`config.mk`:
```
export PLATFORM = asap7
export DESIGN_NAME = shift_add_mult_ctrl
export DESIGN_NICKNAME = d
export VERILOG_FILES = /design/src/rtl/shift_add_mult_ctrl.sv
export SDC_FILE = /design/constraint.sdc
export NUM_CORES = 1
export LEC_CHECK = 0
export BUFFER_PORTS_ARGS = -buffer_cell BUFx4_ASAP7_75t_R
export CAP_MARGIN = 5
export CELL_PAD_IN_SITES_DETAIL_PLACEMENT = 1
export CELL_PAD_IN_SITES_GLOBAL_PLACEMENT = 1
export CORE_MARGIN = 2.5
export CORE_UTILIZATION = 30
export CORNER = BC
export DETAILED_ROUTE_END_ITERATION = 8
export PLACE_DENSITY = 0.71
export SETUP_SLACK_MARGIN = 40.0
export SYNTH_ARGS = -nofsm -noshare
export SYNTH_HDL_FRONTEND = slang
export SYNTH_SLANG_ARGS = --single-unit
```
`constraint.sdc`:
```
# times in ps, capacitances in fF
create_clock -name clk -period 299 [get_ports clk]
set_clock_uncertainty 5 [all_clocks]
set_input_delay 59.8 -clock clk [delete_from_list [all_inputs] [get_ports clk]]
set_output_delay 59.8 -clock clk [all_outputs]
set_load 1 [all_outputs]
```
`src/rtl/shift_add_mult_ctrl.sv`:
```
// shift_add_mult_ctrl: multi-cycle unsigned N x N -> 2N shift-and-add multiplier
//
// One N-bit ripple adder is time-shared: each RUN cycle adds one partial
// product into the high half and shifts the {hi, lo} pair right by one.
//
// Optional feature macro: ZERO_BYPASS_EN
//   defined   -> a zero operand skips RUN and completes on the next edge
//   undefined -> every operation spends N cycles in RUN
//
// Ports:
//   clk        clock, all state changes on its rising edge
//   rst        synchronous active-high reset
//   start_i    request, sampled only in IDLE or DONE
//   a_i        multiplicand, captured when start_i is accepted
//   b_i        multiplier, captured when start_i is accepted
//   busy_o     high while the sequencer is in RUN
//   done_o     one-cycle pulse, high exactly while in DONE
//   product_o  registered 2N-bit result, held until the next completion
//   zero_o     registered product_o == 0, updated with product_o

module shift_add_mult_adder #(
    parameter int N = 4
) (
    input  logic [N-1:0] num1_i,
    input  logic [N-1:0] num2_i,
    input  logic         cin_i,
    output logic [N-1:0] sum_o,
    output logic         cout_o
);
    logic [N:0] c;
    assign c[0] = cin_i;
    for (genvar g = 0; g < N; g++) begin : g_fa
        assign sum_o[g] = num1_i[g] ^ num2_i[g] ^ c[g];
        assign c[g+1]   = (num1_i[g] & num2_i[g]) | (c[g] & (num1_i[g] ^ num2_i[g]));
    end
    assign cout_o = c[N];
endmodule

module shift_add_mult_ctrl #(
    parameter int N = 4
) (
    input  logic           clk,
    input  logic           rst,
    input  logic           start_i,
    input  logic [N-1:0]   a_i,
    input  logic [N-1:0]   b_i,
    output logic           busy_o,
    output logic           done_o,
    output logic [2*N-1:0] product_o,
    output logic           zero_o
);
    localparam int CW = (N > 1) ? $clog2(N) : 1;

    typedef enum logic [1:0] {IDLE, RUN, DONE} state_t;

    state_t         state_q;
    logic [N-1:0]   hi_q, lo_q, mcand_q;
    logic [CW-1:0]  cnt_q;
    logic           busy_q, done_q, zero_q;
    logic [2*N-1:0] product_q;

    logic [N-1:0]   num2, sum;
    logic           cout;
    logic [N-1:0]   hi_d, lo_d;
    logic           bypass;

    // Partial product is the multiplicand gated by the current multiplier LSB.
    assign num2 = lo_q[0] ? mcand_q : '0;

    shift_add_mult_adder #(.N(N)) u_adder (
        .num1_i (hi_q),
        .num2_i (num2),
        .cin_i  (1'b0),
        .sum_o  (sum),
        .cout_o (cout)
    );

    // Carry-out becomes the new MSB of hi; sum LSB shifts into lo.
    assign hi_d = {cout, sum[N-1:1]};
    assign lo_d = {sum[0], lo_q[N-1:1]};

`ifdef ZERO_BYPASS_EN
    assign bypass = (a_i == '0) || (b_i == '0);
`else
    assign bypass = 1'b0;
`endif

    always_ff @(posedge clk) begin
        if (rst) begin
            state_q   <= IDLE;
            hi_q      <= '0;
            lo_q      <= '0;
            mcand_q   <= '0;
            cnt_q     <= '0;
            busy_q    <= 1'b0;
            done_q    <= 1'b0;
            product_q <= '0;
            zero_q    <= 1'b1;
        end else begin
            case (state_q)
                RUN: begin
                    hi_q  <= hi_d;
                    lo_q  <= lo_d;
                    cnt_q <= cnt_q + CW'(1);
                    if (cnt_q == CW'(N-1)) begin
                        state_q   <= DONE;
                        busy_q    <= 1'b0;
                        done_q    <= 1'b1;
                        product_q <= {hi_d, lo_d};
                        zero_q    <= ({hi_d, lo_d} == '0);
                    end
                end
                IDLE, DONE: begin
                    if (start_i) begin
                        mcand_q <= a_i;
                        lo_q    <= b_i;
                        hi_q    <= '0;
                        cnt_q   <= '0;
                        if (bypass) begin
                            state_q   <= DONE;
                            busy_q    <= 1'b0;
                            done_q    <= 1'b1;
                            product_q <= '0;
                            zero_q    <= 1'b1;
                        end else begin
                            state_q <= RUN;
                            busy_q  <= 1'b1;
                            done_q  <= 1'b0;
                        end
                    end else begin
                        state_q <= IDLE;
                        busy_q  <= 1'b0;
                        done_q  <= 1'b0;
                    end
                end
                default: begin
                    state_q <= IDLE;
                    busy_q  <= 1'b0;
                    done_q  <= 1'b0;
                end
            endcase
        end
    end

    assign busy_o    = busy_q;
    assign done_o    = done_q;
    assign product_o = product_q;
    assign zero_o    = zero_q;
endmodule
```
==> After elaboration in Yosys (flattened, before gate mapping) <==
Index checks and enable logic that the tools add are counted.
{ "op_classes": {"add_sub_neg": 1, "eq_ne": 5, "muxes": 13, "bitwise_logic": 18, "n_reduce_logical": 8} }
{ "ops": {"columns": ["operator", "count"], "rows": [
  ["4-bit one-hot mux with 2 select lines", 2],
  ["4-bit two-way mux", 3],
  ["8-bit logical NOT", 1],
  ["2-bit one-hot mux with 2 select lines", 2],
  ["1-bit bitwise AND", 7],
  ["1-bit XOR", 7],
  ["2-bit AND reduction", 3],
  ["2-bit equality test, second input constant", 2],
  ["2-bit two-way mux", 2],
  ["2-bit inequality test, second input constant", 2],
  ["2-bit OR reduction", 2],
  ["1-bit two-way mux", 3],
  ["1-bit bitwise OR", 3],
  ["2-bit by 1-bit adder with 2-bit output, second input constant", 1],
  ["2-bit by 1-bit equality test with 1-bit output, second input constant", 1],
  ["2-bit logical NOT", 1],
  ["1-bit one-hot mux with 2 select lines", 1],
  ["2-bit nonzero test", 1],
  ["1-bit NOT", 1]
]} }
{ "word_totals": {"regBits": 27} }

==> Logic depth before layout (Yosys ltp) <==
Gate-level depths: netlist (run 1).
{ "logic_depth": {"word_depth": 9, "mapped_depth": 11, "depth_no_buf": 10} }

==> Cells and area by module <==
A second synthesis (run 1) with hierarchy kept.
{ "hier_totals": {"hier_cells": 141, "hier_area_um2": 17.933} }
{ "modules_own_cells": {"columns": ["module", "instances", "cells_per_inst", "area_per_inst_um2", "seq_area_each_um2"], "rows": [
  ["shift_add_mult_ctrl", 1, 129, 16.534, 7.582],
  ["shift_add_mult_adder", 1, 12, 1.400, 0.000]
]} }

==> Worst setup path before layout (run 1) <==
No wires, ideal clock.
{ "synth_path": {"path_kind": "reg2reg", "from": "reg lo_q[0]", "to": "reg zero_q, in the netlist zero_o", "setup_ps": 15.1, "arrival_ps": 248.2, "required_ps": 278.9, "setup_slack_ps": 30.7, "path_stages_with_launch": 12, "n_path_buf": 1, "synth_period_minus_slack_ps": 268.3, "path_cell_list": "DFFHQNx1 -> BUFx3 -> OR3x1 -> INVx1 -> FAx1 -> INVx1 -> FAx1 -> FAx1 -> INVx1 -> AND4x1 -> AND5x1 -> AO21x1"} }
{ "synth_via": {"elab_cells_between_ends": 19} }
{ "synth_rtl": {"columns": ["element", "line_no", "rtl"], "rows": [
  ["start, declared", "57", "logic [N-1:0] hi_q, lo_q, mcand_q;"],
  ["start signal, assigned", "103", "lo_q <= lo_d;"],
  ["start signal, assigned", "116", "lo_q <= b_i;"],
  ["4-bit two-way mux *", "68", "assign num2 = lo_q[0] ? mcand_q : '0;"],
  ["1-bit bitwise AND or 1-bit XOR (tied branches)", "34", "assign c[g+1] = (num1_i[g] & num2_i[g]) | (c[g] & (num1_i[g] ^ num2_i[g]));"],
  ["1-bit bitwise AND", "34", null],
  ["1-bit bitwise OR", "34", null],
  ["1-bit bitwise AND", "34", null],
  ["1-bit bitwise OR", "34", null],
  ["1-bit XOR *", "33", "assign sum_o[g] = num1_i[g] ^ num2_i[g] ^ c[g];"],
  ["named net sum[3]", "62", "logic [N-1:0] num2, sum;"],
  ["8-bit logical NOT *", "110", "zero_q <= ({hi_d, lo_d} == '0);"],
  ["end signal, assigned", "110", null],
  ["end, declared", "59", "logic busy_q, done_q, zero_q;"]
]} }
The timed path passes the listed nets; every way through them passes the cells marked *.
A chain may end at the register's enable or synchronous reset.

==> Final worst setup path (run 1) <==
Ends and elaborated chain as after synthesis.

==> results of run 1 <==
==> critical path, stage by stage (launching register included) <==
cell and delay, ps:
DFFHQNx2 50, OR3x1 26, INVx1 10, FAx1 13, INVx1 12, FAx1 18, FAx1 40, INVx1 14
AND4x1 22, AND5x1 26, AO21x1 13
==> power breakdown <==
group          leakage [nW]  internal, mW  total [mW]  switching [mW]
combinational          9.19        0.0209      0.0390          0.0181
sequential             4.25         0.138       0.145         0.00761
clock                 0.130        0.0139      0.0524          0.0385
==> cells in the mapped netlist, types with 2 or more instances <==
cell type / instances
DFFHQNx1: 26
AO21x1: 5
AO32x1: 3
AND3x1: 3
INVx1: 22
NOR2x1: 4
AOI211x1: 3
AND4x1: 2
NAND2x1: 17
OR3x1: 2
BUFx2: 5
OAI21x1: 3
OA211x2: 15
AND2x2: 6
OR4x1: 2
OA21x2: 4
FAx1: 3
==> cell type report <==
class	instances	area [µm²]
multi-input combinational	76	8.223
clock buffer	3	0.2187
tap	54	1.575
sequential	26	7.596
fill	331	34.20
timing repair buffer	26	2.639
inverter	23	1.050
==> state kept, by name (all words and copies together), names as in the netlist <==
register and cells:
product_o 8, cnt_q 2, done_o 1, state_q 2, zero_o 1, mcand_q 4, hi_q 4, lo_q 4
==> worst max-delay path by stage <==
stage,end,slack [ps],cells past startpoint
4_1_cts,zero_o$_SDFFE_PP1P_,37,10
3_5_place_dp,zero_o$_SDFFE_PP1P_,23,10
2_1_floorplan,zero_o$_SDFFE_PP1P_,38,11
3_3_place_gp,zero_o$_SDFFE_PP1P_,28,10
5_1_grt,zero_o$_SDFFE_PP1P_,29,10
6_report,zero_o$_SDFFE_PP1P_,41,10
==> cell families after synthesis <==
logic type	count (synthesis)
AND/OR/NAND/NOR	38
adder cells (fa/ha/maj)	3
AO/OA/AOI/OAI	35
buffers and inverters	31
flip-flops	26
==> repair_timing <==
item | CTS | global route
setup endpoints to repair | 1 | 1
pin swaps | 4 | 1
gates resized for setup | 2 | 0
hold buffers | 0 | 0
setup buffers | 4 | 1
hold endpoints to repair | 0 | 0
cloned | 0 | 0
==> routing by layer <==
metal	up-vias	part of all wire, %
M1	481	-
M2	669	42
M3	50	44
M4	10	9.9
M5	0	3.2
M6	0	0
M7	-	0
==> summary.md, run 1 <==
| Metric | Value |
|---|---|
| FF+latch count, synth | 26 |
| Worst hold path class | in -> reg |
| Vias per inst | 5.817 |
| R2R depth | 10 |
| M3 Resource Use GR | 5.278% |
| Busiest metal layer after global routing | M2 |
| Starting Density | 31.81% |
| Setup CP Type | reg -> reg |
| Syn Nets | 147 |
| Non-Filler Instances | 208 |
| Cell taking the most area after synthesis | DFFHQNx1 |
| FMAX | 3879 MHz |
| H-Tree Depth | 1 |
| R2R Setup Slk | 41 ps |
| Area post-placement | 20.51 µm² |
| Adder-cell share of the synthesized area | 3.468% |
| Clock Latency Late Sink | 37 ps |
| Initial drt markers | 23 |
| Hold Vio Cnt, Final | 0 |
| Share of cells above drive strength 1 | 37.66% |
| Synth async-reset ratio | 0% |
| Largest family of logic cells by synthesized area | compound AO/OA/AOI/OAI gates |
| Hold worst-path end | state_q[0]$_SDFFE_PP0P_ |
| PwrDens | 11100 mW/mm² |
| FF-to-FF End | zero_o$_SDFFE_PP1P_ |
| Status | finished, final reports clean |
| ANT nets after route | 0 |
| Final setup vio count | 0 |
| Vias in the first global route | 1183 |
| Final Net Count | 170 |
| Critical Path Source Type | register |
| Crit-path max FO | 3 |
| Full die area | 160.6 µm² |
| Leak pwr | 13.56 nW |
| Slew headroom | 69.42% |
| Hold path start | rst |
| Clock sinks | 26 |
| First-pass GRT wire length | 607 µm |
| Post-Route WL | 372 µm |
| Worst hold margin | 32.34 ps |
| PnR worst setup slack | 41.19 ps |
| Core Area | 55.51 µm² |
| Max-Cap Viols | 0 |
| Routed wl M3 | 165 µm |
| Setup Slack @ Placement | 23.23 ps |
| Crit path time final | 257.8 ps |
| Final Slew Violations | 0 |
| RSZ-0062 raised after global routing | true |
| M4 Usage GRT | 1.588% |
| WP data required | 324 ps |
| M4 wire len | 37 µm |
| Critical path launch point | lo_q[0]$_SDFFE_PP0P_ |
| Largest net degree at the start of global routing | 19 |
| IO Pins | 22 |
| Hold depth | 2 |
| Crit path capture type | register |
| # diodes | 0 |
| Total CTS buffers | 3 |
| Mapped Cells | 133 |
| Final Cycle Share | 86.22% |
| Die Wd | 12.67 µm |
| Utilization after layout | 38.38% |
| Clock root cell | BUFx2 |
| Total number of vias | 1210 |
| Main flop type after synthesis | DFFHQNx1 |
| Post-Place Cells | 200 |
| Commonest non-fill, non-tap cells in the layout | DFFHQNx1 (25), INVx1 (22), BUFx4 (21) |
| R2r startpoint | lo_q[0]$_SDFFE_PP0P_ |
| CTS tree | built |
| TNS Setup | 0 ps |
| Row cnt | 27 |
| Synth top area share | 42.94% |
| Hpwl dp | 288.3 µm |
| Routability Congestion | 0.4859 |
| Sequential share of the synthesized area | 42.94% |
| Final Cell Area | 21.30 µm² |
| Max Buffers Root-to-Sink | 2 |
| Slew @ Worst Pin | 97.87 ps |
| Post-Syn Area | 17.66 µm² |
| Input/output buffers | 21 |
| GRT M2 Usage | 6.278% |
| Yosys warns | 1 |
| Post-synthesis xor/xnor area fraction | 0% |
| First-pass iteration count of the detailed router | 3 |
| Synth Area per Inst | 0.1328 µm² |
| Commonest non-fill, non-tap cell in the layout | DFFHQNx1 |
| Worst EP arrival | 282 ps |
| GRT Total Usage | 2.842% |
| P&R area growth vs syn | 20.65% |
| Wl on M2 | 157 µm |
| Die Y | 12.67 µm |
| Synth area leaders | DFFHQNx1 (43%), OA211x2 (9.9%), NAND2x1 (8.4%) |
| Complex-gate fraction of the synthesized area | 23.45% |
| Average routed wire per standard cell | 1.788 µm |
| Library cells used by synthesis | 25 |
| Maximum VDD drop | 2498 µV |
| Clock transition at the registers of the reported paths | 32 ps |
| Drc violations | 0 |
| Power Total | 0.2365 mW |
| GRT overflow | 0 |
| Post-synthesis simple-gate area fraction | 19.32% |
Power figures use the tool's default switching activity.
==> run 2, diff against run 1 <==
--- a/config.mk
+++ b/config.mk
@@ -9,6 +9,7 @@
 export CAP_MARGIN = 5
 export CELL_PAD_IN_SITES_DETAIL_PLACEMENT = 1
 export CELL_PAD_IN_SITES_GLOBAL_PLACEMENT = 1
+export CORE_ASPECT_RATIO = 2
 export CORE_MARGIN = 2.5
 export CORE_UTILIZATION = 30
 export CORNER = BC
==> run 2 against run 1 <==
  * Routed wire length up 2.4%
  * Maximum frequency down 0.46%
  * Sequential cell count unchanged
  * Die area up 2.9%
  * Clock-buffer cell count up 1
  * Total power up 4.6%
  * Via count down 1.4%
  * Critical path type unchanged
  * Final cell count up 14%
  * Sequential share of layout area down 1.7 points
  * Setup slack worse by 1.2 ps
==> summary.md, run 2 (synthesized netlist as in run 1, its figures left out) <==
| Metric | Value |
|---|---|
| GRT Total Usage | 2.917% |
| FMAX | 3861 MHz |
| Max-Cap Viols | 0 |
| P_sw | 0.06711 mW |
| Non-Filler Instances | 237 |
| Full die area | 165.2 µm² |
| Average routed wire per standard cell | 1.608 µm |
| Core Area | 56.29 µm² |
| Commonest non-fill, non-tap cells in the layout | DFFHQNx1 (25), INVx1 (21), BUFx4 (21) |
| GRT overflow | 0 |
| Die Y | 15.85 µm |
| Worst hold path class | in -> reg |
| Share of cells above drive strength 1 | 39.62% |
| Final Slew Violations | 0 |
| Int Pwr | 0.1803 mW |
| Crit path time final | 259.0 ps |
| Clock share of power | 25.5% |
| Slew headroom | 69.30% |
| Slew @ Worst Pin | 98.25 ps |
| Total number of vias | 1193 |
| H-Tree Depth | 1 |
| Drc violations | 0 |
| Status | finished, final reports clean |
| Final Net Count | 174 |
| Input/output buffers | 21 |
| Total CTS buffers | 3 |
| Setup CP Type | reg -> reg |
| Max Buffers Root-to-Sink | 2 |
| Vias in the first global route | 1227 |
| Combinational fraction of design power | 16.0% |
| PwrDens | 11060 mW/mm² |
| Post-Place Cells | 225 |
| # diodes | 0 |
| TNS Setup | 0 ps |
| RSZ-0062 raised after global routing | true |
| Hpwl dp | 312 µm |
| Clock root cell | BUFx2 |
| Max reg flops | 8 |
| Clock Latency Late Sink | 38 ps |
| IO Pins | 22 |
| Largest net degree at the start of global routing | 19 |
| Final setup vio count | 0 |
| CTS tree | built |
| Routability Congestion | 0.4807 |
| Commonest non-fill, non-tap cell in the layout | DFFHQNx1 |
| Hold Vio Cnt, Final | 0 |
| Clock sinks | 26 |
| Critical Path Source Type | register |
| Worst EP arrival | 284 ps |
| Die Wd | 10.42 µm |
| Initial drt markers | 15 |
| Post-Route WL | 381 µm |
| First-pass iteration count of the detailed router | 2 |
| Crit path capture type | register |
| Clock transition at the registers of the reported paths | 32 ps |
| Switching Share | 27.12% |
| WP data required | 324 ps |
| Vias per inst | 5.034 |
| P&R area growth vs syn | 26.67% |
| Crit-path max FO | 2 |
| Starting Density | 31.36% |
| Worst hold margin | 30.94 ps |
| Row cnt | 39 |
| First-pass GRT wire length | 601 µm |
| Area post-placement | 21.30 µm² |
| Share of power burned in registers | 58.5% |
| Leak pwr | 14.14 nW |
| ANT nets after route | 0 |
| Final Cycle Share | 86.62% |
| Final Cell Area | 22.37 µm² |
| Maximum VDD drop | 3853 µV |
## run 2: cell count changes in the layout (fill, tap and decap cells not counted)
cell,delta
BUFx3,+5
BUFx4f,+1
BUFx6f,-1
INVx1,-1
INVx2,+1
NOR2x1,+1
NOR2x2,-1
## run 2: path summary, 6_finish.rpt
path	start	to	slack, ps	cells past startpoint
setup / recovery	lo_q[0]$_SDFFE_PP0P_	zero_o$_SDFFE_PP1P_	40	10
hold / removal	rst	state_q[0]$_SDFFE_PP0P_	31	2
setup reg to reg	lo_q[0]$_SDFFE_PP0P_	zero_o$_SDFFE_PP1P_	40	10
hold reg to reg	lo_q[1]$_SDFFE_PP0P_	lo_q[1]$_SDFFE_PP0P_	45	1
## run 2: area by class of cell
type | count | area [µm²]
tap | 78 | 2.274
multi-input combinational | 76 | 8.165
inverter | 23 | 1.064
sequential | 26 | 7.596
timing repair buffer | 30 | 2.931
fill | 367 | 33.93
clock buffer | 4 | 0.3353
## run 2: power groups by stage
stage | Sequential (mW) | Clock [mW] | Combinational (mW)
2_1_floorplan | 0.148 | 0 | 0.0304
3_3_place_gp | 0.151 | 0 | 0.0347
3_5_place_dp | 0.151 | 0 | 0.0352
4_1_cts | 0.145 | 0.0642 | 0.0394
5_1_grt | 0.145 | 0.0670 | 0.0414
6_report | 0.145 | 0.0631 | 0.0395
## run 2: stage by stage
step           worst slack (ps)  power (mW)  util, %
2_1_floorplan             38.03      0.1780        -
3_3_place_gp              26.92      0.1855    37.84
3_5_place_dp              19.22      0.1862    37.84
4_1_cts                   36.30      0.2483    39.39
5_1_grt                   29.46      0.2538    39.73
6_report                  40.00      0.2474    39.73
## run 2: timing repair
action                     4_1_cts  5_1_grt
setup endpoints to repair        1        1
hold buffers                     0        0
gates resized for setup          1        1
setup buffers                    6        2
pin swaps                        3        4
## run 2: layer usage
metal  share of wire, %  wire, µm  vias up  global-route usage, %
M2                   30       115      644                  4.331
M6                    0         0        0                      0
M7                    0         0        -                      0
M3                   56       214       41                  6.793
M1                    -         -      490                      -
M4                  6.3        24       18                  1.231
M5                  7.1        27        0                  1.749
## run 2: critical path: stages (launching register included)
cell	delay [ps]
DFFHQNx2	47
OR3x1	26
INVx2	9
FAx1	15
INVx1	14
FAx1	18
FAx1	41
INVx1	14
AND4x1	22
AND5x1	26
AO21x1	13
==> run 3, diff against run 2 <==
--- a/config.mk
+++ b/config.mk
@@ -7,7 +7,7 @@
 export LEC_CHECK = 0
 export BUFFER_PORTS_ARGS = -buffer_cell BUFx4_ASAP7_75t_R
 export CAP_MARGIN = 5
-export CELL_PAD_IN_SITES_DETAIL_PLACEMENT = 1
+export CELL_PAD_IN_SITES_DETAIL_PLACEMENT = 0
 export CELL_PAD_IN_SITES_GLOBAL_PLACEMENT = 1
 export CORE_ASPECT_RATIO = 2
 export CORE_MARGIN = 2.5
==> run 3 against run 2 <==
  * Clock-buffer cell count did not move
  * Sequential cell count is the same
  * Global-route usage fell by 0.13 points
  * Cell area is 0.39% lower
  * Routed wire length shrank 1.8%
  * Final cell count down 0.42%
==> summary.md, run 3 (synthesized netlist as in run 1, its figures left out) <==
| Metric | Value |
|---|---|
| Non-Filler Instances | 236 |
| R2R depth | 10 |
| Clock sinks | 26 |
| P&R area growth vs syn | 26.18% |
| Wl on M2 | 113 µm |
| Routability Congestion | 0.4807 |
| Hold depth | 2 |
| Commonest non-fill, non-tap cells in the layout | DFFHQNx1 (25), INVx1 (21), BUFx4 (21) |
| Vias in the first global route | 1213 |
| Setup Slack @ Placement | 23.19 ps |
| Commonest non-fill, non-tap cell in the layout | DFFHQNx1 |
| Final Cell Area | 22.28 µm² |
| Largest stage delay, worst path | 49 ps |
| Area post-placement | 21.30 µm² |
| R2R Setup Slk | 35 ps |
| CP max stage cell | DFFHQNx2 |
| PwrDens | 11080 mW/mm² |
| M4 wire len | 23 µm |
| Hpwl dp | 294.9 µm |
| Hold worst-path end | state_q[0]$_SDFFE_PP0P_ |
| Worst EP arrival | 288 ps |
| Die Y | 15.85 µm |
| Full die area | 165.2 µm² |
| Die Wd | 10.42 µm |
| # diodes | 0 |
| Final Slew Violations | 0 |
| Vias per inst | 4.996 |
| CP most frequent cell | FAx1 |
| Average routed wire per standard cell | 1.585 µm |
| Maximum VDD drop | 4719 µV |
| Clock Latency Late Sink | 38 ps |
| Input/output buffers | 21 |
| Post-Route WL | 374 µm |
| Clock root cell | BUFx2 |
| FMAX | 3795 MHz |
| Cell breakdown of the critical path | OR3x1 > INVx2 > FAx1 > INVx1 > FAx1 > FAx1 > INVx1 > AND4x1 > AND5x1 > AO21x1 |
| CP Depth | 10 |
| Max Buffers Root-to-Sink | 2 |
| CP top delay family | simple AND/OR/NAND/NOR gates |
| WP data required | 324 ps |
| First-pass iteration count of the detailed router | 2 |
| R2r startpoint | lo_q[0]$_SDFFE_PP0P_ |
| Total CTS buffers | 3 |
| Reg area | 7.596 µm² |
| Share of cells above drive strength 1 | 39.24% |
| Leak pwr | 13.98 nW |
| Crit path capture type | register |
| FF-to-FF End | zero_o$_SDFFE_PP1P_ |
| Post-Place Cells | 225 |
| Final Cycle Share | 88.14% |
| PnR worst setup slack | 35.47 ps |
| Hold path start | rst |
| Starting Density | 31.36% |
| Setup CP Type | reg -> reg |
| Routed wl M3 | 214 µm |
| TNS Setup | 0 ps |
| Drc violations | 0 |
| Total number of vias | 1179 |
| Core Area | 56.29 µm² |
| First-pass GRT wire length | 582 µm |
| ANT nets after route | 0 |
| Fillers | 303 |
| Slew headroom | 69.33% |
| H-Tree Depth | 1 |
| Crit path time final | 263.5 ps |
| Critical Path Source Type | register |
| Max-Cap Viols | 0 |
| Row cnt | 39 |
| RSZ-0062 raised after global routing | true |
| GRT overflow | 0 |
| CTS tree | built |
| Utilization after layout | 39.58% |
| Final Net Count | 173 |
| Max reg flops | 8 |
| Worst hold margin | 30.77 ps |
| Final setup vio count | 0 |
| Slew @ Worst Pin | 98.13 ps |
| Power Total | 0.2468 mW |
| IO Pins | 22 |
| GRT Total Usage | 2.789% |
| CP Buf/Inv Count | 3 |
| Initial drt markers | 26 |
| Status | finished, final reports clean |
| Footprint of the multi-input gates | 8.165 µm² |
| Largest net degree at the start of global routing | 19 |
| Clock transition at the registers of the reported paths | 33 ps |
| Worst hold path class | in -> reg |
| Hold Vio Cnt, Final | 0 |
| Crit-path max FO | 3 |
## run 3: changes by cell type in the layout (fill, tap and decap cells not counted), sizes merged
| cell | delta |
|---|---|
| BUF | -1 |
## run 3: per-layer routing
metal	vias to the layer above	track usage, %	share of wire [%]
M1	488	-	-
M2	628	4.205	30
M3	45	6.612	57
M4	18	1.182	6.1
M5	0	1.433	6.1
M6	0	0	0
M7	-	0	0
## run 3: area by class of cell
cell class | instances | area share [%]
timing repair buffer | 29 | 12.76
sequential | 26 | 34.10
tap | 78 | 10.21
multi-input combinational | 76 | 36.65
inverter | 23 | 4.777
clock buffer | 4 | 1.505
## run 3: worst max-delay path by stage
stage,start,end
after floorplan,lo_q[0]$_SDFFE_PP0P_,zero_o$_SDFFE_PP1P_
after global routing,lo_q[0]$_SDFFE_PP0P_,zero_o$_SDFFE_PP1P_
after global placement,lo_q[0]$_SDFFE_PP0P_,zero_o$_SDFFE_PP1P_
after detailed placement,lo_q[0]$_SDFFE_PP0P_,zero_o$_SDFFE_PP1P_
after CTS,lo_q[0]$_SDFFE_PP0P_,zero_o$_SDFFE_PP1P_
final,lo_q[0]$_SDFFE_PP0P_,zero_o$_SDFFE_PP1P_
## run 3: timing repair
action / 4_1_cts / 5_1_grt
setup endpoints to repair: 1 / 1
setup buffers: 5 / 2
gates resized for setup: 1 / 1
pin swaps: 2 / 4
hold buffers: 0 / 0
## run 3: report_power, final
| part | total [mW] | internal [mW] | switching [mW] |
|---|---|---|---|
| logic | 0.0392 | 0.0209 | 0.0183 |
| clock network | 0.0628 | 0.0218 | 0.0410 |
| registers | 0.145 | 0.138 | 0.00724 |
